This design was run with modified .lib files in place of the original ASAP7 PDK's. Gate delays, capacitances and power were changed (see the excerpt below), so these are not the results of the original ASAP7. The PDK's .lef, .gds and wire RC files are unchanged.

File: src/rtl/quad_enc_gen_if.sv
// Command port of quad_enc_gen: valid/ready handshake carrying direction and step count.
// The master issues step commands; the slave (the generator) accepts them when ready.
interface quad_enc_gen_if #(
   parameter int STEPS_W = 8
) ();
   logic               cmd_valid;
   logic               cmd_ready;
   logic               cmd_dir;
   logic [STEPS_W-1:0] cmd_steps;

   modport master (
      output cmd_valid,
      output cmd_dir,
      output cmd_steps,
      input  cmd_ready
   );

   modport slave (
      input  cmd_valid,
      input  cmd_dir,
      input  cmd_steps,
      output cmd_ready
   );
endinterface

File: src/rtl/quad_enc_gen.sv
// Quadrature encoder generator: turns step commands into Gray-coded A/B waveforms.
// Define QENC_BOUNCE_EN to emit every edge as new/old/new contact bounce on the changing line.
module quad_enc_gen #(
   parameter int DWELL   = 25000,
   parameter int DWELL_W = 16,
   parameter int STEPS_W = 8
) (
   input  logic               CLOCK_50,
   input  logic               reset_n,
   quad_enc_gen_if.slave      cmd,
   input  logic               abort,
   output logic               enc_a,
   output logic               enc_b,
   output logic               busy,
   output logic [STEPS_W-1:0] steps_left,
   output logic               done
);

   typedef enum logic [1:0] {
      S_IDLE,
      S_EDGE,
      S_DWELL,
      S_SETTLE
   } state_e;

   localparam logic [DWELL_W-1:0] DWELL_LOAD = DWELL_W'(DWELL - 1);

   state_e             state_q, state_d;
   logic [1:0]         phase_q, phase_d;      // {a, b}
   logic               dir_q, dir_d;
   logic [1:0]         edge_cnt_q, edge_cnt_d;
   logic [STEPS_W-1:0] steps_left_q, steps_left_d;
   logic [DWELL_W-1:0] dwell_cnt_q, dwell_cnt_d;
   logic               busy_q, busy_d;
   logic               done_q, done_d;

   logic               accept;
   logic               abort_hit;
   logic               step_edge;
   logic               step_dir;

   assign cmd.cmd_ready = (state_q == S_IDLE) && !abort;
   assign accept        = cmd.cmd_valid && cmd.cmd_ready;
   assign abort_hit     = abort && (state_q != S_IDLE);

   // CW walks 00 -> 10 -> 11 -> 01; CCW walks the same ring backwards.
   function automatic logic [1:0] advance(input logic [1:0] ph, input logic cw);
      return cw ? {~ph[0], ph[1]} : {ph[0], ~ph[1]};
   endfunction

   always_comb begin
      // NOTE: every _d starts from its _q so no branch leaves a signal unassigned and infers a latch.
      state_d      = state_q;
      phase_d      = phase_q;
      dir_d        = dir_q;
      edge_cnt_d   = edge_cnt_q;
      steps_left_d = steps_left_q;
      dwell_cnt_d  = dwell_cnt_q;
      done_d       = 1'b0;
      step_edge    = 1'b0;
      step_dir     = dir_q;

      if (abort_hit) begin
         state_d      = S_IDLE;
         steps_left_d = '0;
      end else begin
         unique case (state_q)
            S_IDLE: begin
               if (accept) begin
                  dir_d        = cmd.cmd_dir;
                  steps_left_d = cmd.cmd_steps;
                  edge_cnt_d   = '0;
                  if (cmd.cmd_steps != '0) begin
                     step_edge = 1'b1;
                     step_dir  = cmd.cmd_dir;
                     state_d   = S_EDGE;
                  end else begin
                     done_d = 1'b1;
                  end
               end
            end
            S_EDGE: begin
               dwell_cnt_d = dwell_cnt_q - 1'b1;
               state_d     = S_DWELL;
            end
            S_DWELL: begin
               if (dwell_cnt_q == '0) begin
                  step_edge = 1'b1;
                  state_d   = S_EDGE;
               end else begin
                  dwell_cnt_d = dwell_cnt_q - 1'b1;
                  // The final dwell ends in SETTLE so done lands exactly DWELL after the last edge.
                  if (dwell_cnt_q == DWELL_W'(1) && steps_left_q == '0) begin
                     state_d = S_SETTLE;
                  end
               end
            end
            S_SETTLE: begin
               done_d  = 1'b1;
               state_d = S_IDLE;
            end
            default: state_d = S_IDLE;
         endcase
      end

      if (step_edge) begin
         phase_d     = advance(phase_q, step_dir);
         dwell_cnt_d = DWELL_LOAD;
         if (edge_cnt_d == 2'd3) begin
            steps_left_d = steps_left_d - 1'b1;
         end
         edge_cnt_d = edge_cnt_d + 2'd1;
      end

      busy_d = (state_d != S_IDLE);
   end

   always_ff @(posedge CLOCK_50 or negedge reset_n) begin
      if (!reset_n) begin
         state_q      <= S_IDLE;
         phase_q      <= 2'b00;
         dir_q        <= 1'b0;
         edge_cnt_q   <= '0;
         steps_left_q <= '0;
         dwell_cnt_q  <= '0;
         busy_q       <= 1'b0;
         done_q       <= 1'b0;
      end else begin
         // NOTE: non-blocking updates make every flop sample the pre-edge values together.
         state_q      <= state_d;
         phase_q      <= phase_d;
         dir_q        <= dir_d;
         edge_cnt_q   <= edge_cnt_d;
         steps_left_q <= steps_left_d;
         dwell_cnt_q  <= dwell_cnt_d;
         busy_q       <= busy_d;
         done_q       <= done_d;
      end
   end

`ifdef QENC_BOUNCE_EN
   logic [1:0] line_q, line_d;
   logic [1:0] flip_q, flip_d;
   logic [1:0] bnc_q, bnc_d;

   // Each edge shows new, old, new on the changing line; abort settles onto the logical phase.
   always_comb begin
      line_d = line_q;
      flip_d = flip_q;
      bnc_d  = bnc_q;
      if (abort_hit) begin
         line_d = phase_q;
         bnc_d  = 2'd0;
      end else if (step_edge) begin
         line_d = phase_d;
         flip_d = phase_d ^ phase_q;
         bnc_d  = 2'd2;
      end else if (bnc_q == 2'd2) begin
         line_d = phase_q ^ flip_q;
         bnc_d  = 2'd1;
      end else if (bnc_q == 2'd1) begin
         line_d = phase_q;
         bnc_d  = 2'd0;
      end
   end

   always_ff @(posedge CLOCK_50 or negedge reset_n) begin
      if (!reset_n) begin
         line_q <= 2'b00;
         flip_q <= 2'b00;
         bnc_q  <= 2'd0;
      end else begin
         line_q <= line_d;
         flip_q <= flip_d;
         bnc_q  <= bnc_d;
      end
   end

   assign enc_a = line_q[1];
   assign enc_b = line_q[0];
`else
   assign enc_a = phase_q[1];
   assign enc_b = phase_q[0];
`endif

   assign busy       = busy_q;
   assign done       = done_q;
   assign steps_left = steps_left_q;

endmodule
File: src/flat_wrapper.sv
// flat-port wrapper written by rule: the top's interface ports become plain ports
module quad_enc_gen_flat 
#(
   parameter int DWELL   = 25000,
   parameter int DWELL_W = 16,
   parameter int STEPS_W = 8
)
  (CLOCK_50, reset_n, abort, enc_a, enc_b, busy, steps_left, done, cmd_cmd_valid, cmd_cmd_dir, cmd_cmd_steps, cmd_cmd_ready);
  quad_enc_gen_if #(.STEPS_W(STEPS_W)) cmd_i ();
  input  logic CLOCK_50;
  input  logic reset_n;
  input  logic abort;
  output logic enc_a;
  output logic enc_b;
  output logic busy;
  output logic [STEPS_W-1:0] steps_left;
  output logic done;
  input wire logic [$bits(cmd_i.cmd_valid)-1:0] cmd_cmd_valid;
  input wire logic [$bits(cmd_i.cmd_dir)-1:0] cmd_cmd_dir;
  input wire logic [$bits(cmd_i.cmd_steps)-1:0] cmd_cmd_steps;
  output wire logic [$bits(cmd_i.cmd_ready)-1:0] cmd_cmd_ready;
  assign cmd_i.cmd_valid = cmd_cmd_valid;
  assign cmd_i.cmd_dir = cmd_cmd_dir;
  assign cmd_i.cmd_steps = cmd_cmd_steps;
  assign cmd_cmd_ready = cmd_i.cmd_ready;
  quad_enc_gen #(.DWELL(DWELL), .DWELL_W(DWELL_W), .STEPS_W(STEPS_W)) u_core (.CLOCK_50(CLOCK_50), .reset_n(reset_n), .cmd(cmd_i), .abort(abort), .enc_a(enc_a), .enc_b(enc_b), .busy(busy), .steps_left(steps_left), .done(done));
endmodule
File: config.mk
export PLATFORM = asap7
export DESIGN_NAME = quad_enc_gen_flat
export DESIGN_NICKNAME = d
export VERILOG_FILES = /design/src/rtl/quad_enc_gen_if.sv /design/src/rtl/quad_enc_gen.sv /design/src/flat_wrapper.sv
export SDC_FILE = /design/constraint.sdc
export NUM_CORES = 1
export LEC_CHECK = 0
export BC_NLDM_LIB_FILES = /design/modified/asap7sc7p5t_AO_RVT_FF_nldm_211120.lib /design/modified/asap7sc7p5t_INVBUF_RVT_FF_nldm_220122.lib /design/modified/asap7sc7p5t_OA_RVT_FF_nldm_211120.lib /design/modified/asap7sc7p5t_SIMPLE_RVT_FF_nldm_211120.lib /design/modified/asap7sc7p5t_SEQ_RVT_FF_nldm_220123.lib
export BUFFER_PORTS_ARGS = -buffer_cell BUFx2_ASAP7_75t_R
export CAP_MARGIN = 20
export CORE_ASPECT_RATIO = 1.2
export CORE_MARGIN = 3
export CORE_UTILIZATION = 58
export CORNER = BC
export DETAILED_ROUTE_END_ITERATION = 6
export PLACE_DENSITY = 0.89
export SETUP_SLACK_MARGIN = 10.0
export SLEW_MARGIN = 0
export SYNTH_ARGS = -nofsm -noshare
export SYNTH_HDL_FRONTEND = slang
export SYNTH_SLANG_ARGS = --single-unit
File: constraint.sdc
# times in ps, capacitances in fF
create_clock -name CLOCK_50 -period 280 [get_ports CLOCK_50]
set_input_delay 0 -clock CLOCK_50 [delete_from_list [all_inputs] [get_ports CLOCK_50]]
set_output_delay 0 -clock CLOCK_50 [all_outputs]
set_load 1 [all_outputs]
File: asap7_excerpts/config.mk
# From asap7/config.mk (excerpt)
# The design's config.mk overrides what is set with ?=.
export DONT_USE_CELLS          = *x1p*_ASAP7* *xp*_ASAP7*
export DONT_USE_CELLS          += SDF* ICG*
export IO_PLACER_H             ?= M4
export IO_PLACER_V             ?= M5
export MIN_ROUTING_LAYER       ?= M2
export MIN_CLK_ROUTING_LAYER   ?= M4
export MAX_ROUTING_LAYER       ?= M7
File: asap7_excerpts/tech.lef
# From asap7/lef/asap7_tech_1x_201209.lef (excerpt)
LAYER M1
  TYPE ROUTING ;
  DIRECTION VERTICAL ;
  PITCH 0.036 ;
  WIDTH 0.018 ;
END M1
LAYER M2
  TYPE ROUTING ;
  DIRECTION HORIZONTAL ;
  WIDTH 0.018 ;
  PITCH 0.045 0.036 ;
END M2
LAYER M3
  TYPE ROUTING ;
  DIRECTION VERTICAL ;
  PITCH 0.036 ;
  WIDTH 0.018 ;
END M3
LAYER M4
  TYPE ROUTING ;
  DIRECTION HORIZONTAL ;
  PITCH 0.048 ;
  WIDTH 0.024 ;
END M4
LAYER M5
  TYPE ROUTING ;
  DIRECTION VERTICAL ;
  PITCH 0.048 ;
  WIDTH 0.024 ;
END M5
LAYER M6
  TYPE ROUTING ;
  DIRECTION HORIZONTAL ;
  PITCH 0.064 ;
  WIDTH 0.032 ;
END M6
LAYER M7
  TYPE ROUTING ;
  DIRECTION VERTICAL ;
  PITCH 0.064 ;
  WIDTH 0.032 ;
  TYPE ROUTING ;
  DIRECTION VERTICAL ;
END M7
# From asap7/lef/asap7sc7p5t_28_R_1x_220121a.lef (excerpt)
SITE asap7sc7p5t
  CLASS CORE ;
  SIZE 0.054 BY 0.270 ;
END asap7sc7p5t
File: asap7_excerpts/setRC.tcl
# From asap7/setRC.tcl (excerpt)
# kohm/um and fF/um, for estimates until the routed wires are extracted.
set_layer_rc -layer M2 -resistance 4.62311E-02 -capacitance 1.84542E-01
set_layer_rc -layer M3 -resistance 3.63251E-02 -capacitance 1.53955E-01
set_layer_rc -layer M4 -resistance 2.03083E-02 -capacitance 1.89434E-01
set_layer_rc -layer M5 -resistance 1.93005E-02 -capacitance 1.71593E-01
set_layer_rc -layer M6 -resistance 1.18619E-02 -capacitance 1.76146E-01
set_layer_rc -layer M7 -resistance 1.25311E-02 -capacitance 1.47030E-01
set_wire_rc -signal -resistance 3.23151E-02 -capacitance 1.73323E-01
set_wire_rc -clock -resistance 5.13971E-02 -capacitance 1.44549E-01
File: asap7_excerpts/modified/cells.lib
/* modified .lib (not the original values) */
/* Excerpt of the modified library that the flow read. Cells: for some kinds of gate, the type with
   the most instances after synthesis of run 1. Some cells of the worst setup path after layout of
   run 1 are included. Some of that path's arcs have their delay table, with only the index points
   near the path's slews and loads. Where several tables fit an arc's edges, the slowest sets its
   delay; tables that set no delay on this path are left out. The other tables are samples, cut to
   their first index points. All files have the units and conditions of the first. Everything else
   is left out. */
/* /design/modified/asap7sc7p5t_AO_RVT_FF_nldm_211120.lib (modified) */
library (asap7sc7p5t_AO_RVT_FF_nldm_211120) {
  delay_model : table_lookup;
  capacitive_load_unit (1,ff);
  leakage_power_unit : "1pW";
  time_unit : "1ps";
  voltage_unit : "1V";
  nom_voltage : 0.77;
  lu_table_template (delay_template_7x7_x1) {
    variable_1 : input_net_transition;
    variable_2 : total_output_net_capacitance;
  }
  cell (AOI21x1_ASAP7_75t_R) {
    area : 0.11664;
    leakage_power () {
      value : 39.5884;
    }
    pin (Y) {
      direction : output;
      function : "(!A1 * !B) + (!A2 * !B)";
      max_capacitance : 23.04;
      timing () {
        related_pin : "A1";
        timing_sense : negative_unate;
        timing_type : combinational;
        cell_rise (delay_template_7x7_x1) {
          index_1 ("5, 10, 20");
          index_2 ("0.36, 0.72");
          values ( \
            "5.07292, 5.95371", \
            "5.8721, 6.85127", \
            "6.9655, 8.09298" \
          );
        }
      }
    }
    pin (A1) {
      direction : input;
      capacitance : 1.26459;
      rise_capacitance : 1.24775;
      fall_capacitance : 1.26459;
    }
    pin (A2) {
      direction : input;
      capacitance : 1.11157;
      rise_capacitance : 1.11062;
      fall_capacitance : 1.11157;
    }
    pin (B) {
      direction : input;
      capacitance : 1.26645;
      rise_capacitance : 1.26645;
      fall_capacitance : 1.26391;
    }
  }
}
/* /design/modified/asap7sc7p5t_INVBUF_RVT_FF_nldm_220122.lib (modified) */
library (asap7sc7p5t_INVBUF_RVT_FF_nldm_211120) {
  lu_table_template (delay_template_7x7_x1) {
    variable_1 : input_net_transition;
    variable_2 : total_output_net_capacitance;
  }
  cell (BUFx3_ASAP7_75t_R) {
    area : 0.08748;
    leakage_power () {
      value : 106.981;
    }
    pin (Y) {
      direction : output;
      function : "A";
      max_capacitance : 92.16;
      timing () {
        related_pin : "A";
        timing_sense : positive_unate;
        timing_type : combinational;
        cell_rise (delay_template_7x7_x1) {
          index_1 ("5, 10, 20");
          index_2 ("1.44, 2.88, 5.76");
          values ( \
            "9.74324, 11.1474, 13.5815", \
            "11.0274, 12.4132, 14.8381", \
            "13.2934, 14.6958, 17.1313" \
          );
        }
      }
    }
    pin (A) {
      direction : input;
      capacitance : 0.596421;
      rise_capacitance : 0.596295;
      fall_capacitance : 0.596421;
    }
  }
  cell (INVx1_ASAP7_75t_R) {
    area : 0.04374;
    leakage_power () {
      value : 15.3296;
    }
    pin (Y) {
      direction : output;
      function : "!A";
      max_capacitance : 46.08;
      timing () {
        related_pin : "A";
        timing_sense : negative_unate;
        timing_type : combinational;
        cell_rise (delay_template_7x7_x1) {
          index_1 ("5, 10");
          index_2 ("0.72, 1.44, 2.88");
          values ( \
            "4.01549, 5.54232, 8.53211", \
            "5.15819, 6.84248, 9.8188" \
          );
        }
      }
    }
    pin (A) {
      direction : input;
      capacitance : 0.492276;
      rise_capacitance : 0.492248;
      fall_capacitance : 0.492276;
    }
  }
}
/* /design/modified/asap7sc7p5t_OA_RVT_FF_nldm_211120.lib (modified) */
library (asap7sc7p5t_OA_RVT_FF_nldm_211120) {
  lu_table_template (delay_template_7x7_x1) {
    variable_1 : input_net_transition;
    variable_2 : total_output_net_capacitance;
  }
  cell (OA211x2_ASAP7_75t_R) {
    area : 0.11664;
    pin (Y) {
      direction : output;
      function : "(A1 * B * C) + (A2 * B * C)";
      max_capacitance : 92.16;
      timing () {
        related_pin : "A1";
        timing_sense : positive_unate;
        timing_type : combinational;
        cell_fall (delay_template_7x7_x1) {
          index_1 ("10, 20, 40");
          index_2 ("5.76, 11.52");
          values ( \
            "41.474, 51.8947", \
            "44.3443, 54.7514", \
            "49.9935, 60.4214" \
          );
        }
      }
    }
    pin (A1) {
      direction : input;
      capacitance : 0.416698;
      rise_capacitance : 0.413212;
      fall_capacitance : 0.416698;
    }
    pin (A2) {
      direction : input;
      capacitance : 0.439223;
      rise_capacitance : 0.438952;
      fall_capacitance : 0.439223;
    }
    pin (B) {
      direction : input;
      capacitance : 0.336503;
      rise_capacitance : 0.336503;
      fall_capacitance : 0.331324;
    }
    pin (C) {
      direction : input;
      capacitance : 0.344391;
      rise_capacitance : 0.344391;
      fall_capacitance : 0.338139;
    }
  }
  cell (OA21x2_ASAP7_75t_R) {
    area : 0.10206;
    leakage_power () {
      value : 100.634;
    }
    pin (Y) {
      direction : output;
      function : "(A1 * B) + (A2 * B)";
      max_capacitance : 92.16;
    }
    pin (A1) {
      direction : input;
      capacitance : 0.476135;
      rise_capacitance : 0.469792;
      fall_capacitance : 0.476135;
    }
    pin (A2) {
      direction : input;
      capacitance : 0.499337;
      rise_capacitance : 0.499337;
      fall_capacitance : 0.499284;
    }
    pin (B) {
      direction : input;
      capacitance : 0.489967;
      rise_capacitance : 0.489967;
      fall_capacitance : 0.484524;
    }
  }
}
/* /design/modified/asap7sc7p5t_SIMPLE_RVT_FF_nldm_211120.lib (modified) */
library (asap7sc7p5t_SIMPLE_RVT_FF_nldm_250407) {
  lu_table_template (delay_template_7x7) {
    variable_1 : input_net_transition;
    variable_2 : total_output_net_capacitance;
  }
  power_lut_template (power_template_7x7) {
    variable_1 : input_transition_time;
    variable_2 : total_output_net_capacitance;
  }
  cell (AND4x1_ASAP7_75t_R) {
    area : 0.10206;
    cell_leakage_power : 46.8537;
    leakage_power () {
      value : 46.8537;
    }
    pin (Y) {
      direction : output;
      function : "(A * B * C * D)";
      max_capacitance : 46.08;
      internal_power () {
        related_pin : "D";
        rise_power (power_template_7x7) {
          index_1 ("5, 10");
          index_2 ("0.72, 1.44, 2.88");
          values ( \
            "0.387057, 0.394389, 0.406486", \
            "0.377109, 0.384301, 0.39591" \
          );
        }
      }
    }
    pin (A) {
      direction : input;
      capacitance : 0.651014;
      rise_capacitance : 0.649824;
      fall_capacitance : 0.651014;
    }
    pin (B) {
      direction : input;
      capacitance : 0.60772;
      rise_capacitance : 0.60772;
      fall_capacitance : 0.597283;
    }
    pin (C) {
      direction : input;
      capacitance : 0.60599;
      rise_capacitance : 0.60599;
      fall_capacitance : 0.594626;
    }
    pin (D) {
      direction : input;
      capacitance : 0.623755;
      rise_capacitance : 0.623755;
      fall_capacitance : 0.61167;
    }
  }
  cell (AND5x1_ASAP7_75t_R) {
    area : 0.11664;
    pin (Y) {
      direction : output;
      function : "(A * B * C * D * E)";
      max_capacitance : 368.64;
      timing () {
        related_pin : "A";
        timing_sense : positive_unate;
        timing_type : combinational;
        cell_rise (delay_template_7x7) {
          index_1 ("40, 80");
          index_2 ("5.76, 11.52");
          values ( \
            "36.839, 49.4697", \
            "41.1667, 54.0407" \
          );
        }
      }
    }
    pin (A) {
      direction : input;
      capacitance : 0.560123;
      rise_capacitance : 0.558275;
      fall_capacitance : 0.560123;
    }
    pin (B) {
      direction : input;
      capacitance : 0.515829;
      rise_capacitance : 0.515829;
      fall_capacitance : 0.505799;
    }
    pin (C) {
      direction : input;
      capacitance : 0.51443;
      rise_capacitance : 0.51443;
      fall_capacitance : 0.503506;
    }
    pin (D) {
      direction : input;
      capacitance : 0.514111;
      rise_capacitance : 0.514111;
      fall_capacitance : 0.502588;
    }
    pin (E) {
      direction : input;
      capacitance : 0.554801;
      rise_capacitance : 0.554801;
      fall_capacitance : 0.542418;
    }
  }
  cell (NAND2x1_ASAP7_75t_R) {
    area : 0.08748;
    cell_leakage_power : 36.5114;
    leakage_power () {
      value : 36.5114;
    }
    pin (Y) {
      direction : output;
      function : "(!A) + (!B)";
      max_capacitance : 46.08;
      timing () {
        related_pin : "B";
        timing_sense : negative_unate;
        timing_type : combinational;
        cell_rise (delay_template_7x7) {
          index_1 ("5, 10, 20, 40, 80");
          index_2 ("0.72, 1.44");
          values ( \
            "8.0362, 10.7226", \
            "10.067, 12.7921", \
            "12.9596, 16.5636", \
            "17.1953, 21.9171", \
            "23.542, 29.7593" \
          );
        }
        cell_fall (delay_template_7x7) {
          index_1 ("10, 20");
          index_2 ("0.72, 1.44, 2.88");
          values ( \
            "8.01683, 10.3804, 14.2757", \
            "9.70915, 12.8467, 17.8327" \
          );
        }
      }
    }
    pin (A) {
      direction : input;
      capacitance : 1.0574;
      rise_capacitance : 1.0574;
      fall_capacitance : 1.0244;
    }
    pin (B) {
      direction : input;
      capacitance : 1.05894;
      rise_capacitance : 1.05736;
      fall_capacitance : 1.05894;
    }
  }
  cell (NOR2x1_ASAP7_75t_R) {
    area : 0.08748;
    cell_leakage_power : 26.1476;
    leakage_power () {
      value : 26.1476;
    }
    pin (Y) {
      direction : output;
      function : "(!A * !B)";
      max_capacitance : 46.08;
      timing () {
        related_pin : "A";
        timing_sense : negative_unate;
        timing_type : combinational;
        cell_rise (delay_template_7x7) {
          index_1 ("5, 10, 20");
          index_2 ("0.72, 1.44, 2.88");
          values ( \
            "7.2763, 9.30214, 13.2644", \
            "8.58328, 10.6738, 14.6559", \
            "10.2671, 12.7595, 17.1843" \
          );
        }
      }
    }
    pin (A) {
      direction : input;
      capacitance : 0.871552;
      rise_capacitance : 0.8422;
      fall_capacitance : 0.871552;
    }
    pin (B) {
      direction : input;
      capacitance : 0.883352;
      rise_capacitance : 0.883352;
      fall_capacitance : 0.881784;
    }
  }
  cell (OR2x2_ASAP7_75t_R) {
    area : 0.08748;
    cell_leakage_power : 98.2551;
    leakage_power () {
      value : 98.2551;
    }
    pin (Y) {
      direction : output;
      function : "(A) + (B)";
      max_capacitance : 92.16;
      timing () {
        related_pin : "A";
        timing_sense : positive_unate;
        timing_type : combinational;
        cell_rise (delay_template_7x7) {
          index_1 ("5, 10, 20");
          index_2 ("1.44, 2.88");
          values ( \
            "14.7122, 17.1382", \
            "16.3197, 18.7394", \
            "19.3495, 21.7691" \
          );
        }
      }
    }
    pin (A) {
      direction : input;
      capacitance : 0.488001;
      rise_capacitance : 0.477284;
      fall_capacitance : 0.488001;
    }
    pin (B) {
      direction : input;
      capacitance : 0.486236;
      rise_capacitance : 0.486236;
      fall_capacitance : 0.48575;
    }
  }
  cell (TIEHIx1_ASAP7_75t_R) {
    area : 0.04374;
    cell_leakage_power : 0.492962;
    leakage_power () {
      value : 0.492962;
    }
    pin (H) {
      direction : output;
      function : "1";
    }
  }
  cell (XNOR2x2_ASAP7_75t_R) {
    area : 0.16038;
    cell_leakage_power : 97.25;
    leakage_power () {
      value : 97.25;
    }
    pin (Y) {
      direction : output;
      function : "(A * B) + (!A * !B)";
      max_capacitance : 92.16;
      timing () {
        related_pin : "B";
        timing_sense : negative_unate;
        timing_type : combinational;
        when : "!A";
        cell_fall (delay_template_7x7) {
          index_1 ("5, 10, 20");
          index_2 ("1.44, 2.88");
          values ( \
            "22.8408, 25.2539", \
            "23.9569, 26.3652", \
            "25.7335, 28.143" \
          );
        }
      }
      internal_power () {
        related_pin : "B";
        rise_power (power_template_7x7) {
          index_1 ("5, 10");
          index_2 ("1.44, 2.88");
          values ( \
            "1.70408, 1.73097", \
            "1.6878, 1.71308" \
          );
        }
      }
    }
    pin (A) {
      direction : input;
      capacitance : 0.941549;
      rise_capacitance : 0.935972;
      fall_capacitance : 0.941549;
    }
    pin (B) {
      direction : input;
      capacitance : 0.882476;
      rise_capacitance : 0.882476;
      fall_capacitance : 0.798849;
    }
  }
}
/* /design/modified/asap7sc7p5t_SEQ_RVT_FF_nldm_220123.lib (modified) */
library (asap7sc7p5t_SEQ_RVT_FF_nldm_220123) {
  lu_table_template (delay_template_7x7) {
    variable_1 : input_net_transition;
    variable_2 : total_output_net_capacitance;
  }
  power_lut_template (passive_power_template_7x1) {
    variable_1 : input_transition_time;
  }
  cell (DFFASRHQNx1_ASAP7_75t_R) {
    area : 0.37908;
    leakage_power () {
      value : 110.589;
    }
    pin (QN) {
      direction : output;
      function : "IQN";
      max_capacitance : 46.08;
      timing () {
        related_pin : "CLK";
        timing_sense : non_unate;
        timing_type : rising_edge;
        cell_rise (delay_template_7x7) {
          index_1 ("10, 20");
          index_2 ("2.88, 5.76, 11.52");
          values ( \
            "70.3151, 84.5388, 108.794", \
            "74.2954, 88.5235, 112.769" \
          );
        }
      }
    }
    pin (CLK) {
      direction : input;
      capacitance : 0.4629;
      rise_capacitance : 0.4629;
      fall_capacitance : 0.462721;
      internal_power () {
        when : "(!D * !RESETN * !SETN * !QN)";
        rise_power (passive_power_template_7x1) {
          index_1 ("5, 10");
          values ( \
            "0.4683, 0.461524" \
          );
        }
      }
    }
    pin (D) {
      direction : input;
      capacitance : 0.573555;
      rise_capacitance : 0.573555;
      fall_capacitance : 0.57087;
    }
    pin (RESETN) {
      direction : input;
      capacitance : 0.738676;
      rise_capacitance : 0.738676;
      fall_capacitance : 0.736279;
    }
    pin (SETN) {
      direction : input;
      capacitance : 1.0713;
      rise_capacitance : 1.06914;
      fall_capacitance : 1.0713;
    }
    ff (IQN,IQNN) {
      clear : "!SETN";
      clocked_on : "CLK";
      next_state : "!D";
      preset : "!RESETN";
    }
  }
}
The following results are with the modified .lib, not the original.
Word level (Yosys, flattened, before mapping)
Cells that the tools add are included.
{"block": "totals", "in_bits": 13, "register_bits": 33, "output_inout_bits": 13}
{"block": "op_classes", "bitwise_logic": 3, "eq_ne": 7, "reduce_logical": 14, "mux": 33, "n_addsub": 3}
{"op": "$mux W16", "count": 3}
{"op": "$mux W8", "count": 5}
{"op": "$pmux W16 S2", "count": 1}
{"op": "$mux W2", "count": 10}
{"op": "$eq A16 B1 Y1 const B", "count": 1}
{"op": "$logic_not A16 Y1", "count": 1}
{"op": "$sub A16 B1 Y16 const B", "count": 1}
{"op": "$mux W1", "count": 11}
{"op": "$logic_not A8 Y1", "count": 1}
{"op": "$pmux W2 S4", "count": 1}
{"op": "$reduce_bool A8 Y1", "count": 1}
{"op": "$sub A8 B1 Y8 const B", "count": 1}
{"op": "$eq A2 B2 Y1 const B", "count": 3}
{"op": "$reduce_and A3 Y1", "count": 2}
{"op": "$logic_and A1 B1 Y1", "count": 4}
{"op": "$pmux W1 S2", "count": 2}
{"op": "$reduce_bool A2 Y1", "count": 2}
{"op": "$ne A3 B2 Y1 const B", "count": 1}
{"op": "$not A1 Y1", "count": 3}
{"op": "$reduce_bool A3 Y1", "count": 1}
{"op": "$add A2 B1 Y2 const B", "count": 1}
{"op": "$eq A2 B1 Y1 const B", "count": 1}
{"op": "$logic_not A2 Y1", "count": 1}
{"op": "$ne A2 B2 Y1 const B", "count": 1}
{"op": "$logic_not A1 Y1", "count": 1}

Depth between registers and ports, before layout
Gate-level depths: netlist of run 1.
{"block": "logic_depth", "depth_word": 9, "mapped_depth": 8, "depth_no_buf": 6}

Least setup slack after synthesis of run 1
OpenSTA, ideal clock, no wires.
{"block": "synth_path", "kind": "register -> register", "from": "reg u_core.dwell_cnt_q[0]", "to": "reg u_core.dwell_cnt_q[6]", "stages_incl_launch_ff": 8, "period_less_slack_ps": 227.7, "setup_ps": 21.3, "t_required_ps": 258.7, "t_arrival_ps": 206.4, "slack_ps": 52.3, "path_cell_list": "DFFASRHQNx1 -> AND4x1 -> NAND2x1 -> OA211x2 -> BUFx6f -> AND4x2 -> XNOR2x2 -> AND2x2"}
{"block": "synth_via", "elab_chain_len": 6}
{"element": "from (decl)", "line": "quad_enc_gen.sv:33", "text": "logic [DWELL_W-1:0] dwell_cnt_q, dwell_cnt_d;"}
{"element": "from (signal assigned)", "line": "quad_enc_gen.sv:135", "text": "dwell_cnt_q <= dwell_cnt_d;"}
{"element": "branches (longest 6 deep; another with $sub A16 B1 Y16)"}
Several ways; the timed one is not identified. The select of a mux whose other input is x is not followed.
A chain may end at the register's enable or synchronous reset.

Worst setup path after layout of run 1
{"block": "layout_path", "from": "reg u_core.dwell_cnt_q[12]", "to": "reg u_core.dwell_cnt_q[1]"}
{"block": "layout_via", "elab_chain_len": 6}
{"element": "$logic_not A16 Y1 *", "line": "quad_enc_gen.sv:87", "text": "if (dwell_cnt_q == '0) begin"}
{"element": "$mux W1", "line": "quad_enc_gen.sv:87"}
{"element": "$pmux W1 S2", "line": "quad_enc_gen.sv:67", "text": "unique case (state_q)"}
{"element": "$mux W1", "line": "quad_enc_gen.sv:63", "text": "if (abort_hit) begin"}
{"element": "$ne A3 B2 Y1 (no source line) (tied with other cells)"}
{"element": "$reduce_and A3 Y1 (no source line)"}
Mark *: on every way between the ends. The rest lies on a longest branch, timed or not.

The excerpt's cells in the synthesized netlist of run 1
{"lib_cell": "DFFASRHQNx1", "count": 33, "area_um2": 12.510}
{"lib_cell": "INVx1", "count": 18, "area_um2": 0.787}
{"lib_cell": "AND4x1", "count": 15, "area_um2": 1.531}
{"lib_cell": "NAND2x1", "count": 15, "area_um2": 1.312}
{"lib_cell": "XNOR2x2", "count": 10, "area_um2": 1.604}
{"lib_cell": "AOI21x1", "count": 8, "area_um2": 0.933}
{"lib_cell": "AND5x1", "count": 5, "area_um2": 0.583}
{"lib_cell": "OA21x2", "count": 5, "area_um2": 0.510}
{"lib_cell": "BUFx3", "count": 5, "area_um2": 0.437}
{"lib_cell": "NOR2x1", "count": 5, "area_um2": 0.437}
{"lib_cell": "OA211x2", "count": 4, "area_um2": 0.467}
{"lib_cell": "OR2x2", "count": 3, "area_um2": 0.262}
{"lib_cell": "TIEHIx1", "count": 1, "area_um2": 0.044}
{"lib_cell": "other types (22)", "count": 63, "area_um2": 7.800}
{"lib_cell": "total", "count": 190, "area_um2": 29.218}

Cell delays on the worst setup path of the routed design of run 1
With extracted wires. A load is pins plus wire; the timer also models wire resistance, so a delay can differ from the table's value at that load.
{"block": "layout_path_start", "kind": "register -> register", "launch_clock_arrival_ps": 29.7}
{"lib_cell": "DFFASRHQNx1", "arc": "CLK to QN", "edges": "rise to rise", "wire_delay_in_ps": 0.0, "input_slew_ps": 17.6, "load_cap_fF": 4.42, "arc_delay_ps": 80.8, "out_arrival_ps": 110.5}
{"lib_cell": "AND5x1", "arc": "A to Y", "edges": "rise to rise", "wire_delay_in_ps": 0.4, "input_slew_ps": 55.2, "load_cap_fF": 1.12, "arc_delay_ps": 28.2, "out_arrival_ps": 139.1}
{"lib_cell": "NAND2x1", "arc": "B to Y", "edges": "rise to fall", "wire_delay_in_ps": 0.1, "input_slew_ps": 11.9, "load_cap_fF": 2.43, "arc_delay_ps": 13.6, "out_arrival_ps": 152.8}
{"lib_cell": "OA211x2", "arc": "A1 to Y", "edges": "fall to fall", "wire_delay_in_ps": 0.1, "input_slew_ps": 19.1, "load_cap_fF": 7.50, "arc_delay_ps": 46.9, "out_arrival_ps": 199.8}
{"lib_cell": "NAND2x1", "arc": "B to Y", "edges": "fall to rise", "wire_delay_in_ps": 0.8, "input_slew_ps": 36.3, "load_cap_fF": 0.91, "arc_delay_ps": 17.6, "out_arrival_ps": 218.2}
{"lib_cell": "XNOR2x2", "arc": "B to Y", "edges": "rise to fall", "wire_delay_in_ps": 0.1, "input_slew_ps": 19.3, "load_cap_fF": 1.10, "arc_delay_ps": 25.0, "out_arrival_ps": 243.2}
{"lib_cell": "NAND2x1", "arc": "B to Y", "edges": "fall to rise", "wire_delay_in_ps": 0.1, "input_slew_ps": 7.8, "load_cap_fF": 0.60, "arc_delay_ps": 8.7, "out_arrival_ps": 252.0}
{"block": "layout_capture", "t_arrival_ps": 252.1, "t_required_ps": 292.4, "slack_ps": 40.3}

The following results are with the modified .lib, not the original.
==> results of run 1 <==
-- stage by stage --
stage | worst slack [ps] | cells | power (µW)
floorplan | 52.27 | 222 | 479.8
global placement | 46.13 | 296 | 536.7
detailed placement | 43.14 | 296 | 539.1
CTS | 40.75 | 325 | 652.9
global route | 36.25 | 326 | 671.5
finish | 40.33 | 326 | 653.1
-- layer usage --
layer / GRT usage / share of wire / up-vias
M1: - / - / 773
M2: 0.08718 / 0.39 / 1101
M3: 0.08086 / 0.51 / 113
M4: 0.01298 / 0.076 / 16
M5: 0.01151 / 0.027 / 0
M6: 0 / 0 / 0
M7: 0 / 0 / -
-- worst reg2reg max path, stage by stage (launching register included) --
cell	delay (ps)
DFFASRHQNx1	81
AND5x1	29
NAND2x1	14
OA211x2	47
NAND2x1	18
XNOR2x2	25
NAND2x1	9
-- layout make-up --
type                    count  area (µm²)  share of cell area
well taps                  54       1.575             0.04435
flip-flops and latches     33       12.51              0.3524
inverters                  18      0.7873             0.02218
clock buffers               5      0.3645             0.01027
clock inverters             3      0.1895            0.005339
multi-input cells         128       14.77              0.4160
tie cells                  33       1.443             0.04066
repair buffers             52       3.864              0.1088
-- synthesized netlist by cell type (all sizes together), types with 3 or more instances --
cell        n
BUF        10
OA211       4
AND4       16
XNOR2      15
AND5        5
AOI21       8
XOR2        9
NOR2        5
AND2        9
NAND2      17
INV        18
OA21        5
OR2         3
DFFASRHQN  33
AND3       12
OA22        3
AO21        4
AO221       3
OR3         3
-- power by group --
part	switching, µW	internal (µW)	total (µW)
clock network	57.1	46.0	103
registers	29.7	258	287
logic	94.3	168	263
-- cell families after synthesis --
logic type	count (synthesis)
simple gates	73
flops	33
compound gates	31
buf+inv	28
xor+xnor	24
other cells	1
-- flip-flops by register name (all words and copies together), names as in the netlist --
register	count
u_core.busy	1
u_core.edge_cnt_q	2
u_core.dwell_cnt_q	16
u_core.phase_q	2
u_core.done	1
u_core.state_q	2
u_core.dir_q	1
u_core.steps_left	8
-- worst paths after layout --
path / from / end / slack (ps)
setup / recovery: u_core.dwell_cnt_q[12] / u_core.dwell_cnt_q[1] / 40
hold / removal: cmd_cmd_steps[6] / u_core.steps_left[6] / 2
setup reg to reg: u_core.dwell_cnt_q[12] / u_core.dwell_cnt_q[1] / 40
hold reg to reg: u_core.phase_q[1] / u_core.phase_q[1] / 69
max in group asynchronous: reset_n / u_core.dwell_cnt_q[10] / 242
min in group asynchronous: reset_n / u_core.steps_left[2] / 4
-- repair_timing --
action,CTS,global route
hold buffers,21,1
resized for setup,0,0
setup buffers,0,0
setup endpoints to repair,0,0
hold endpoints to repair,43,5
==> PnR_summary.wiki, run 1 <==
{| class="wikitable"
! Metric !! Value
|-
| Cell leakage power || between 0.01 and 0.015 µW
|-
| Most used cells in the layout excluding fill and tap cells || 52 x BUFx2, 33 x DFFASRHQNx1, 33 x TIEHIx1, 19 x INVx1
|-
| Std-Cell Rows || 27
|-
| Ys async rst share || 1.000
|-
| Relative slew slack || 0.7025
|-
| Peak supply drop || ~3.7 mV
|-
| Finished layout cell area || 35.50 µm²
|-
| Power density normalized to cell area || roughly 18000 nW/µm²
|-
| Core box area || between 40 and 50 µm²
|-
| Highest net fanout along the worst path || 9
|-
| Maximum clock insertion buffer count || 2
|-
| Wire length the detailed router placed on M2 || 219 µm
|-
| Clock transition at the register clock pins on the worst setup and hold paths after CTS || between 15 and 20 ps
|-
| Total I/O pin count || 26
|-
| Register area share after synthesis || 0.4281
|-
| Share of the core filled with cells in the final layout || 0.7579
|-
| Mean instance size in the synthesized netlist || about 0.15 µm²
|-
| Worst min-delay path class || input pin to flop
|-
| Run status || finished, final reports clean
|-
| Number of clock buffers inserted by TritonCTS || 5
|-
| Worst clock skew || 3.076 ps
|-
| Largest net degree at the start of global routing || 34
|-
| Number of pins exceeding their max-slew limit in the final report || 0
|-
| Most used flip-flop cell after synthesis || DFFASRHQNx1
|-
| Layout fillers || about 230
|-
| Final Routed Wirelength || roughly 560 µm
|-
| DP Wirelength || between 400 and 500 µm
|-
| Number of global-route vias before repair || 1828
|-
| Detailed-routed wire length on M4 || between 40 and 50 µm
|-
| Gate family responsible for the most delay along the worst path || flip-flops
|-
| Count of buffers from port buffering || 25
|-
| Area leader, netlist || DFFASRHQNx1
|-
| Max Freq || about 4.2 GHz
|-
| Fraction of the cycle the final worst path needs || 0.8560
|-
| Fraction of layout instances using a drive strength above 1 || 0.3860
|-
| Number of warnings printed during yosys synthesis || 1
|-
| Net count reported at finish || roughly 280
|-
| First-pass GRT wire length || 898 µm
|-
| Slowest stage cell on the critical path || DFFASRHQNx1
|-
| Gate count after technology mapping || 190
|-
| Number of max-cap violations || 0
|-
| CP Buf/Inv Count || 0
|-
| Cell occurring most often along the worst timing path || NAND2x1
|-
| Synth cell types || 35
|-
| Via/cell ratio || ~6.1
|-
| RePlAce Congestion || ~0.54
|-
| Total gr overflow || 0
|-
| Antenna viol nets, final || 0
|-
| Total Neg Setup Slack || 0 ps
|-
| Fraction of synthesized cell area in xor and xnor cells || 0.1352
|-
| Hold depth || 4
|-
| Overall die area || approximately 170 µm²
|-
| Count of cell instances traversed by the critical path || 6
|-
| Share of the synthesized area in the top cell type || 0.4281
|-
| Final antenna diode count || 0
|-
| Starting Density || 0.6237
|-
| Seq cells post-synth || 33
|-
| Slowest cell delay on critical path || 81 ps
|-
| Sort of element at the end of the critical path || flop
|-
| Arrival time reported for the critical path endpoint || ~250 ps
|-
| Simple-gate share of the synthesized area || 0.2445
|-
| Largest cells by area after synthesis || DFFASRHQNx1 43%, XNOR2x2 5.5%, AND4x1 5.2%
|-
| Crit-path cells || AND5x1, NAND2x1, OA211x2, NAND2x1, XNOR2x2, NAND2x1
|-
| Initial drt markers || 47
|-
| Dpl cell area || 33.34 µm²
|-
| Count of vias placed by the detailed router || 2003
|-
| Crit Path Class || flop to flop
|-
| Number of search-and-repair iterations in the first detailed-routing pass || 2
|-
| Cell area after synthesis || 29.22 µm²
|-
| Clock sink total || 33
|-
| Buffer type at the clock tree root || BUFx2
|-
| H-Tree Depth || 2
|-
| GR Util All Layers || 0.03988
|-
| Shortest clock period the worst path allows after layout || 239.7 ps
|-
| Width of the die || around 12 µm
|-
| Synthesized-area fraction occupied by ao, oa, aoi and oai cells || 0.1257
|-
| DRC Markers || 0
|-
| Total M3 wirelength after detailed routing || 285 µm
|-
| Hold Fails Final Rpt || 0
|-
| Hold Slack || 1.957 ps
|-
| Setup repair after global routing missed its margin || no
|-
| Final setup viols || 0
|-
| WL/cell || ~1.7 µm
|-
| Main combinational cell family by area after synthesis || simple AND/OR/NAND/NOR gates
|-
| Worst skew pair latency || just over 30 ps
|-
| Adder-Cell Fraction of Synth Area || 0
|-
| R2R depth || 6
|-
| Required arrival time at the worst endpoint || between 200 and 300 ps
|-
| Height of the die || 13.78 µm
|-
| Relative area change from synthesis to final layout || 21.51%
|-
| Most common library cell in the layout ignoring fill and taps || BUFx2
|-
| Pin slew with the least headroom to its limit || between 90 and 100 ps
|-
| Nature of the critical path startpoint || flop
|-
| TritonCTS clock tree || built
|}
Note: power is estimated with default switching activity, not from simulation.
==> run 2, diff against run 1 <==
Settings changed: CORE_UTILIZATION 58 to 53, PLACE_DENSITY 0.89 to 0.86.
Clock period 280 ps to 210 ps, I/O delays scaled along.
The following results are with the modified .lib, not the original.
==> run 2 against run 1 <==
  * The flow now finishes with violations (negative setup slack)
  * Clock skew down 0.76 ps
  * Via count increased by 15%
  * Die area rose by 5.0%
  * Core utilization up 2.3 points
  * First-iteration DRC count up 28%
==> PnR_summary.wiki, run 2 (synthesized netlist as in run 1, its figures left out) <==
{| class="wikitable"
! Metric !! Value
|-
| Slowest stage cell on the critical path || DFFASRHQNx1 (unchanged)
|-
| Clock sink total || 33 (unchanged)
|-
| Final setup viols || 7 (was 0)
|-
| Number of search-and-repair iterations in the first detailed-routing pass || 4 (was 2)
|-
| Total I/O pin count || 26 (unchanged)
|-
| DRC Markers || 0 (unchanged)
|-
| Required arrival time at the worst endpoint || 221 ps (was 292 ps)
|-
| Relative area change from synthesis to final layout || 41.17% (was 21.51%)
|-
| Antenna viol nets, final || 0 (unchanged)
|-
| Total gr overflow || 0 (unchanged)
|-
| Clock transition at the register clock pins on the worst setup and hold paths after CTS || 18 ps (was 19 ps)
|-
| Most common library cell in the layout ignoring fill and taps || BUFx3 (was BUFx2)
|-
| Worst R2R Setup Slack || -8 ps (was 40 ps)
|-
| H-Tree Depth || 2 (unchanged)
|-
| Highest net fanout along the worst path || 6 (was 9)
|-
| Post-route worst setup slack || -7.518 ps (was 40.33 ps)
|-
| Slowest cell delay on critical path || 64 ps (was 81 ps)
|-
| Largest net degree at the start of global routing || 34 (unchanged)
|-
| Sum of internal, switching and leakage power || 976.4 µW (was 653.1 µW)
|-
| Relative slew slack || 0.7330 (was 0.7025)
|-
| Initial drt markers || 60 (was 47)
|-
| Maximum clock insertion buffer count || 2 (unchanged)
|-
| Number of max-cap violations || 0 (unchanged)
|-
| Number of global-route vias before repair || 2195 (was 1828)
|-
| Post-Place Cells || 335 (was 296)
|-
| Starting Density || 0.5528 (was 0.6237)
|-
| Crit Path Class || flop to flop (unchanged)
|-
| Run status || finished with violations (was finished, final reports clean)
|-
| Hold Fails Final Rpt || 0 (unchanged)
|-
| Setup repair after global routing missed its margin || yes (was no)
|-
| Via/cell ratio || 6.155 (was 6.144)
|-
| Worst skew pair latency || 30 ps (was 31 ps)
|-
| TritonCTS clock tree || built (unchanged)
|-
| DP Wirelength || 465.3 µm (was 411.3 µm)
|-
| Arrival time reported for the critical path endpoint || 229 ps (was 252 ps)
|-
| Net count reported at finish || 330 (was 284)
|-
| Worst setup slack after placement || -4.125 ps (was 43.14 ps)
|-
| Sort of element at the end of the critical path || flop (unchanged)
|-
| First-pass GRT wire length || 1063 µm (was 898 µm)
|-
| Peak supply drop || 4.367 mV (was 3.748 mV)
|-
| Worst min-delay path class || input pin to async pin (was input pin to flop)
|-
| Width of the die || 12.78 µm (was 12.48 µm)
|-
| Count of buffers from port buffering || 25 (unchanged)
|-
| RePlAce Congestion || 0.5421 (was 0.5434)
|-
| Failing checks || negative setup slack
|-
| Largest register FFs || 16 (unchanged)
|-
| Worst clock skew || 2.316 ps (was 3.076 ps)
|-
| Final instance count without filler cells || 375 (was 326)
|-
| Number of clock buffers inserted by TritonCTS || 5 (unchanged)
|-
| Share of the core filled with cells in the final layout || 0.7804 (was 0.7579)
|-
| Core box area || 52.85 µm² (was 46.85 µm²)
|-
| Std-Cell Rows || 29 (was 27)
|-
| Buffer type at the clock tree root || BUFx2 (unchanged)
|-
| Height of the die || 14.13 µm (was 13.78 µm)
|-
| Most used cells in the layout excluding fill and tap cells || 49 x BUFx3, 44 x BUFx2, 33 x DFFASRHQNx1, 33 x TIEHIx1, 17 x INVx1 (was 52 x BUFx2, 33 x DFFASRHQNx1, 33 x TIEHIx1, 19 x INVx1)
|-
| Cell leakage power || 0.01765 µW (was 0.01217 µW)
|-
| Fraction of layout instances using a drive strength above 1 || 0.5110 (was 0.3860)
|-
| Number of pins exceeding their max-slew limit in the final report || 0 (unchanged)
|-
| Final antenna diode count || 0 (unchanged)
|-
| Final Routed Wirelength || 675 µm (was 564 µm)
|-
| GR Util All Layers || 0.04525 (was 0.03988)
|-
| Count of vias placed by the detailed router || 2308 (was 2003)
|-
| Nature of the critical path startpoint || flop (unchanged)
|-
| Total Neg Setup Slack || -28.75 ps (was 0 ps)
|-
| Pin slew with the least headroom to its limit || 85.43 ps (was 95.21 ps)
|-
| Power density normalized to cell area || 23670 nW/µm² (was 18400 nW/µm²)
|-
| Overall die area || 180.6 µm² (was 171.9 µm²)
|-
| Crit-path cells || BUFx3, NAND2x2, OR3x2, NOR2x1, AO221x2, AND5x2, XOR2x1 (was AND5x1, NAND2x1, OA211x2, NAND2x1, XNOR2x2, NAND2x1)
|-
| Max Freq || 4.597 GHz (was 4.172 GHz)
|-
| WL/cell || 1.800 µm (was 1.730 µm)
|-
| Shortest clock period the worst path allows after layout || 217.5 ps (was 239.7 ps)
|-
| Largest reg by FF count || u_core.dwell_cnt_q (unchanged)
|-
| Fraction of the cycle the final worst path needs || 1.036 (was 0.8560)
|}
==> run 2: changes by cell type in the layout (fill, tap and decap cells not counted), sizes merged <==
cell  delta
BUF     +45
AO22     +1
OR3      +1
INV      -2
==> run 2: worst max-delay path: cells and delay by family (launching register included) <==
kind / cells / cell delay [ps]
compound gates: 1 / 19
flops: 1 / 64
simple gates: 4 / 83
xor+xnor: 1 / 14
buf+inv: 1 / 17
==> run 2: per-layer routing <==
layer  wire length, µm  global-route usage  share of wire  vias up
M1                   -                   -              -      868
M2                 224             0.09056           0.33     1243
M3                 365              0.1010           0.54      165
M4                  61             0.01230          0.090       32
M5                  24             0.01326          0.036        0
M6                   0                   0              0        0
M7                   0                   0              0        -
==> run 2: worst paths after layout <==
path,start,end,depth (start not counted)
setup / recovery,u_core.state_q[0],u_core.steps_left[6],7
hold / removal,reset_n,u_core.done,5
setup reg to reg,u_core.state_q[0],u_core.steps_left[6],7
hold reg to reg,u_core.phase_q[1],u_core.phase_q[1],2
max in group asynchronous,reset_n,u_core.steps_left[7],5
min in group CLOCK_50,cmd_cmd_dir,u_core.dir_q,5
==> run 2: final cells by class <==
type,instances,area (µm²)
well taps,58,1.691
clock inverters,1,0.1021
tie cells,33,1.443
flip-flops and latches,33,12.51
multi-input cells,130,15.94
repair buffers,96,8.267
inverters,18,0.8165
clock buffers,6,0.4811
fillers,212,11.61
==> run 2: repair_timing <==
| item | CTS | global route |
|---|---|---|
| setup buffers | 15 | 3 |
| hold buffers | 12 | 1 |
| pin swaps | 24 | 16 |
| gates cloned | 2 | 0 |
| setup endpoints to repair | 26 | 28 |
| gates resized for setup | 12 | 4 |
| hold endpoints to repair | 39 | 1 |
==> run 2: metrics by stage <==
stage | hold WS, ps | cell area, µm²
after floorplan | -24.85 | 31.33
after global placement | 1.578 | 37.21
after detailed placement | 2.058 | 37.21
after CTS | 0.3453 | 40.78
after global routing | 0.09624 | 41.25
final | 2.263 | 41.25
==> run 2: power by group <==
group | switching [µW] | internal [µW] | total [µW]
registers | 38.6 | 344 | 383
clock network | 73.9 | 78.8 | 153
logic | 146 | 296 | 441
==> run 3, diff against run 2 <==
Settings changed: RECOVER_POWER set to 100.
The following results are with the modified .lib, not the original.
==> run 3 against run 2 <==
  * Fmax unchanged
  * Hold slack about the same
  * Worst setup slack unchanged
  * Cell area about the same
  * The flow still finishes with violations (negative setup slack)
  * Global-route usage unchanged
  * Critical path depth stayed put
  * Flip-flop and latch count stayed put
  * Sequential power hardly changed
  * Wire length unchanged
  * Die area is the same
==> PnR_summary.wiki, run 3 (synthesized netlist as in run 1, its figures left out) <==
{| class="wikitable"
! Metric !! Value
|-
| Sort of element at the end of the critical path || flop (unchanged)
|-
| Std-Cell Rows || 29 (unchanged)
|-
| Initial drt markers || 60 (unchanged)
|-
| Sequential cell area || 12.51 µm² (unchanged)
|-
| Most common library cell in the layout ignoring fill and taps || BUFx3 (unchanged)
|-
| Number of pins exceeding their max-slew limit in the final report || 0 (unchanged)
|-
| Final setup viols || 7 (unchanged)
|-
| Pin slew with the least headroom to its limit || 85.42 ps (was 85.43 ps)
|-
| Relative area change from synthesis to final layout || 41.12% (was 41.17%)
|-
| Required arrival time at the worst endpoint || 221 ps (about the same)
|-
| Crit Path Class || flop to flop (unchanged)
|-
| WL/cell || 1.800 µm (unchanged)
|-
| H-Tree Depth || 2 (unchanged)
|-
| Hold Fails Final Rpt || 0 (unchanged)
|-
| Width of the die || 12.78 µm (unchanged)
|-
| Clock transition at the register clock pins on the worst setup and hold paths after CTS || 18 ps (about the same)
|-
| Power density normalized to cell area || 23680 nW/µm² (was 23670 nW/µm²)
|-
| Largest net degree at the start of global routing || 34 (unchanged)
|-
| TritonCTS clock tree || built (unchanged)
|-
| Maximum clock insertion buffer count || 2 (unchanged)
|-
| Fraction of layout instances using a drive strength above 1 || 0.5110 (unchanged)
|-
| Arrival time reported for the critical path endpoint || 229 ps (about the same)
|-
| Cell leakage power || 0.01761 µW (was 0.01765 µW)
|-
| Starting Density || 0.5528 (unchanged)
|-
| Net count reported at finish || 330 (unchanged)
|-
| Antenna viol nets, final || 0 (unchanged)
|-
| Fraction of the cycle the final worst path needs || 1.036 (unchanged)
|-
| Most used cells in the layout excluding fill and tap cells || 48 x BUFx3, 45 x BUFx2, 33 x DFFASRHQNx1, 33 x TIEHIx1, 17 x INVx1 (was 49 x BUFx3, 44 x BUFx2, 33 x DFFASRHQNx1, 33 x TIEHIx1, 17 x INVx1)
|-
| Number of global-route vias before repair || 2195 (unchanged)
|-
| Area taken by multi-input logic gates || 15.94 µm² (unchanged)
|-
| Number of search-and-repair iterations in the first detailed-routing pass || 4 (unchanged)
|-
| Shortest clock period the worst path allows after layout || 217.5 ps (unchanged)
|-
| Total gr overflow || 0 (unchanged)
|-
| Worst min-delay path class || input pin to async pin (unchanged)
|-
| Final antenna diode count || 0 (unchanged)
|-
| Via/cell ratio || 6.155 (unchanged)
|-
| Layout fillers || 213 (was 212)
|-
| Number of max-cap violations || 0 (unchanged)
|-
| Worst skew pair latency || 30 ps (about the same)
|-
| Highest net fanout along the worst path || 6 (unchanged)
|-
| Setup repair after global routing missed its margin || yes (unchanged)
|-
| Buffer type at the clock tree root || BUFx2 (unchanged)
|-
| Count of vias placed by the detailed router || 2308 (unchanged)
|-
| First-pass GRT wire length || 1063 µm (unchanged)
|-
| Failing checks || negative setup slack (unchanged)
|-
| Origin of the worst setup path || u_core.state_q[0] (unchanged)
|-
| Share of the core filled with cells in the final layout || 0.7801 (was 0.7804)
|-
| Worst reg2reg startpoint || u_core.state_q[0] (unchanged)
|-
| Number of clock buffers inserted by TritonCTS || 5 (unchanged)
|-
| Max Freq || 4.597 GHz (unchanged)
|-
| DP Wirelength || 465.3 µm (unchanged)
|-
| DRC Markers || 0 (unchanged)
|-
| GR Util All Layers || 0.04525 (unchanged)
|-
| Largest register FFs || 16 (unchanged)
|-
| Count of buffers from port buffering || 25 (unchanged)
|-
| Overall die area || 180.6 µm² (unchanged)
|-
| Total I/O pin count || 26 (unchanged)
|-
| Post-route worst setup slack || -7.518 ps (unchanged)
|-
| Nature of the critical path startpoint || flop (unchanged)
|-
| Total Neg Setup Slack || -28.76 ps (was -28.75 ps)
|-
| Worst clock skew || 2.316 ps (about the same)
|-
| Run status || finished with violations (unchanged)
|-
| Relative slew slack || 0.7331 (was 0.7330)
|-
| Height of the die || 14.13 µm (unchanged)
|-
| Core box area || 52.85 µm² (unchanged)
|-
| Peak supply drop || 4.367 mV (unchanged)
|-
| Final Routed Wirelength || 675 µm (unchanged)
|-
| Largest reg by FF count || u_core.dwell_cnt_q (unchanged)
|-
| RePlAce Congestion || 0.5421 (unchanged)
|-
| Clock sink total || 33 (unchanged)
|}
-- run 3: changes by cell type in the layout (fill, tap and decap cells not counted) --
cell   previous run  this run
BUFx2            44        45
BUFx3            49        48
-- run 3: worst paths after layout --
kind | endpoint | slack, ps | depth (start not counted)
hold / removal | u_core.done | 2 | 5
hold reg to reg | u_core.phase_q[1] | 69 | 2
setup reg to reg | u_core.steps_left[6] | -8 | 7
min in group CLOCK_50 | u_core.dir_q | 3 | 5
setup / recovery | u_core.steps_left[6] | -8 | 7
max in group asynchronous | u_core.steps_left[7] | 182 | 5
-- run 3: cell type report --
class,count,share of cell area
clock buffers,6,0.01167
clock inverters,1,0.002475
inverters,18,0.01980
multi-input cells,130,0.3865
flip-flops and latches,33,0.3034
well taps,58,0.04102
tie cells,33,0.03501
repair buffers,96,0.2001
-- run 3: metrics by stage --
step	cells	instance area (µm²)	hold slack, ps	setup WS, ps	total power (µW)
global route	375	41.23	0.09624	-10.19	1001
global placement	335	37.21	1.578	-1.371	768.7
floorplan	222	31.33	-24.85	-13.92	648.5
detailed placement	335	37.21	2.058	-4.125	773.1
CTS	371	40.78	0.3453	-2.662	967.8
finish	375	41.23	2.261	-7.518	976.4
-- run 3: routing by layer --
layer  routed length [µm]  up-vias  GRT usage
M7                      0        -          0
M6                      0        0          0
M5                     24        0    0.01326
M4                     61       32    0.01230
M3                    365      165     0.1010
M2                    224     1243    0.09056
M1                      -      868          -
-- run 3: repair_timing --
action | in CTS | in global routing
setup buffers | 15 | 3
hold endpoints to repair | 39 | 1
endpoints found under the setup margin | 26 | 28
hold buffers | 12 | 1
resized for setup | 12 | 4
gates cloned | 2 | 0
pin swaps | 24 | 16
-- run 3: power breakdown --
| group | switching [µW] | internal (µW) |
|---|---|---|
| Combinational | 146 | 296 |
| Clock | 73.9 | 78.8 |
| Sequential | 38.6 | 344 |
| Total | 258 | 718 |
-- run 3: critical path: stages, from the launching register on --
cell	delay, ps
DFFASRHQNx1	64
BUFx3	17
NAND2x2	11
OR3x2	36
NOR2x1	11
AO221x2	19
AND5x2	25
XOR2x1	14
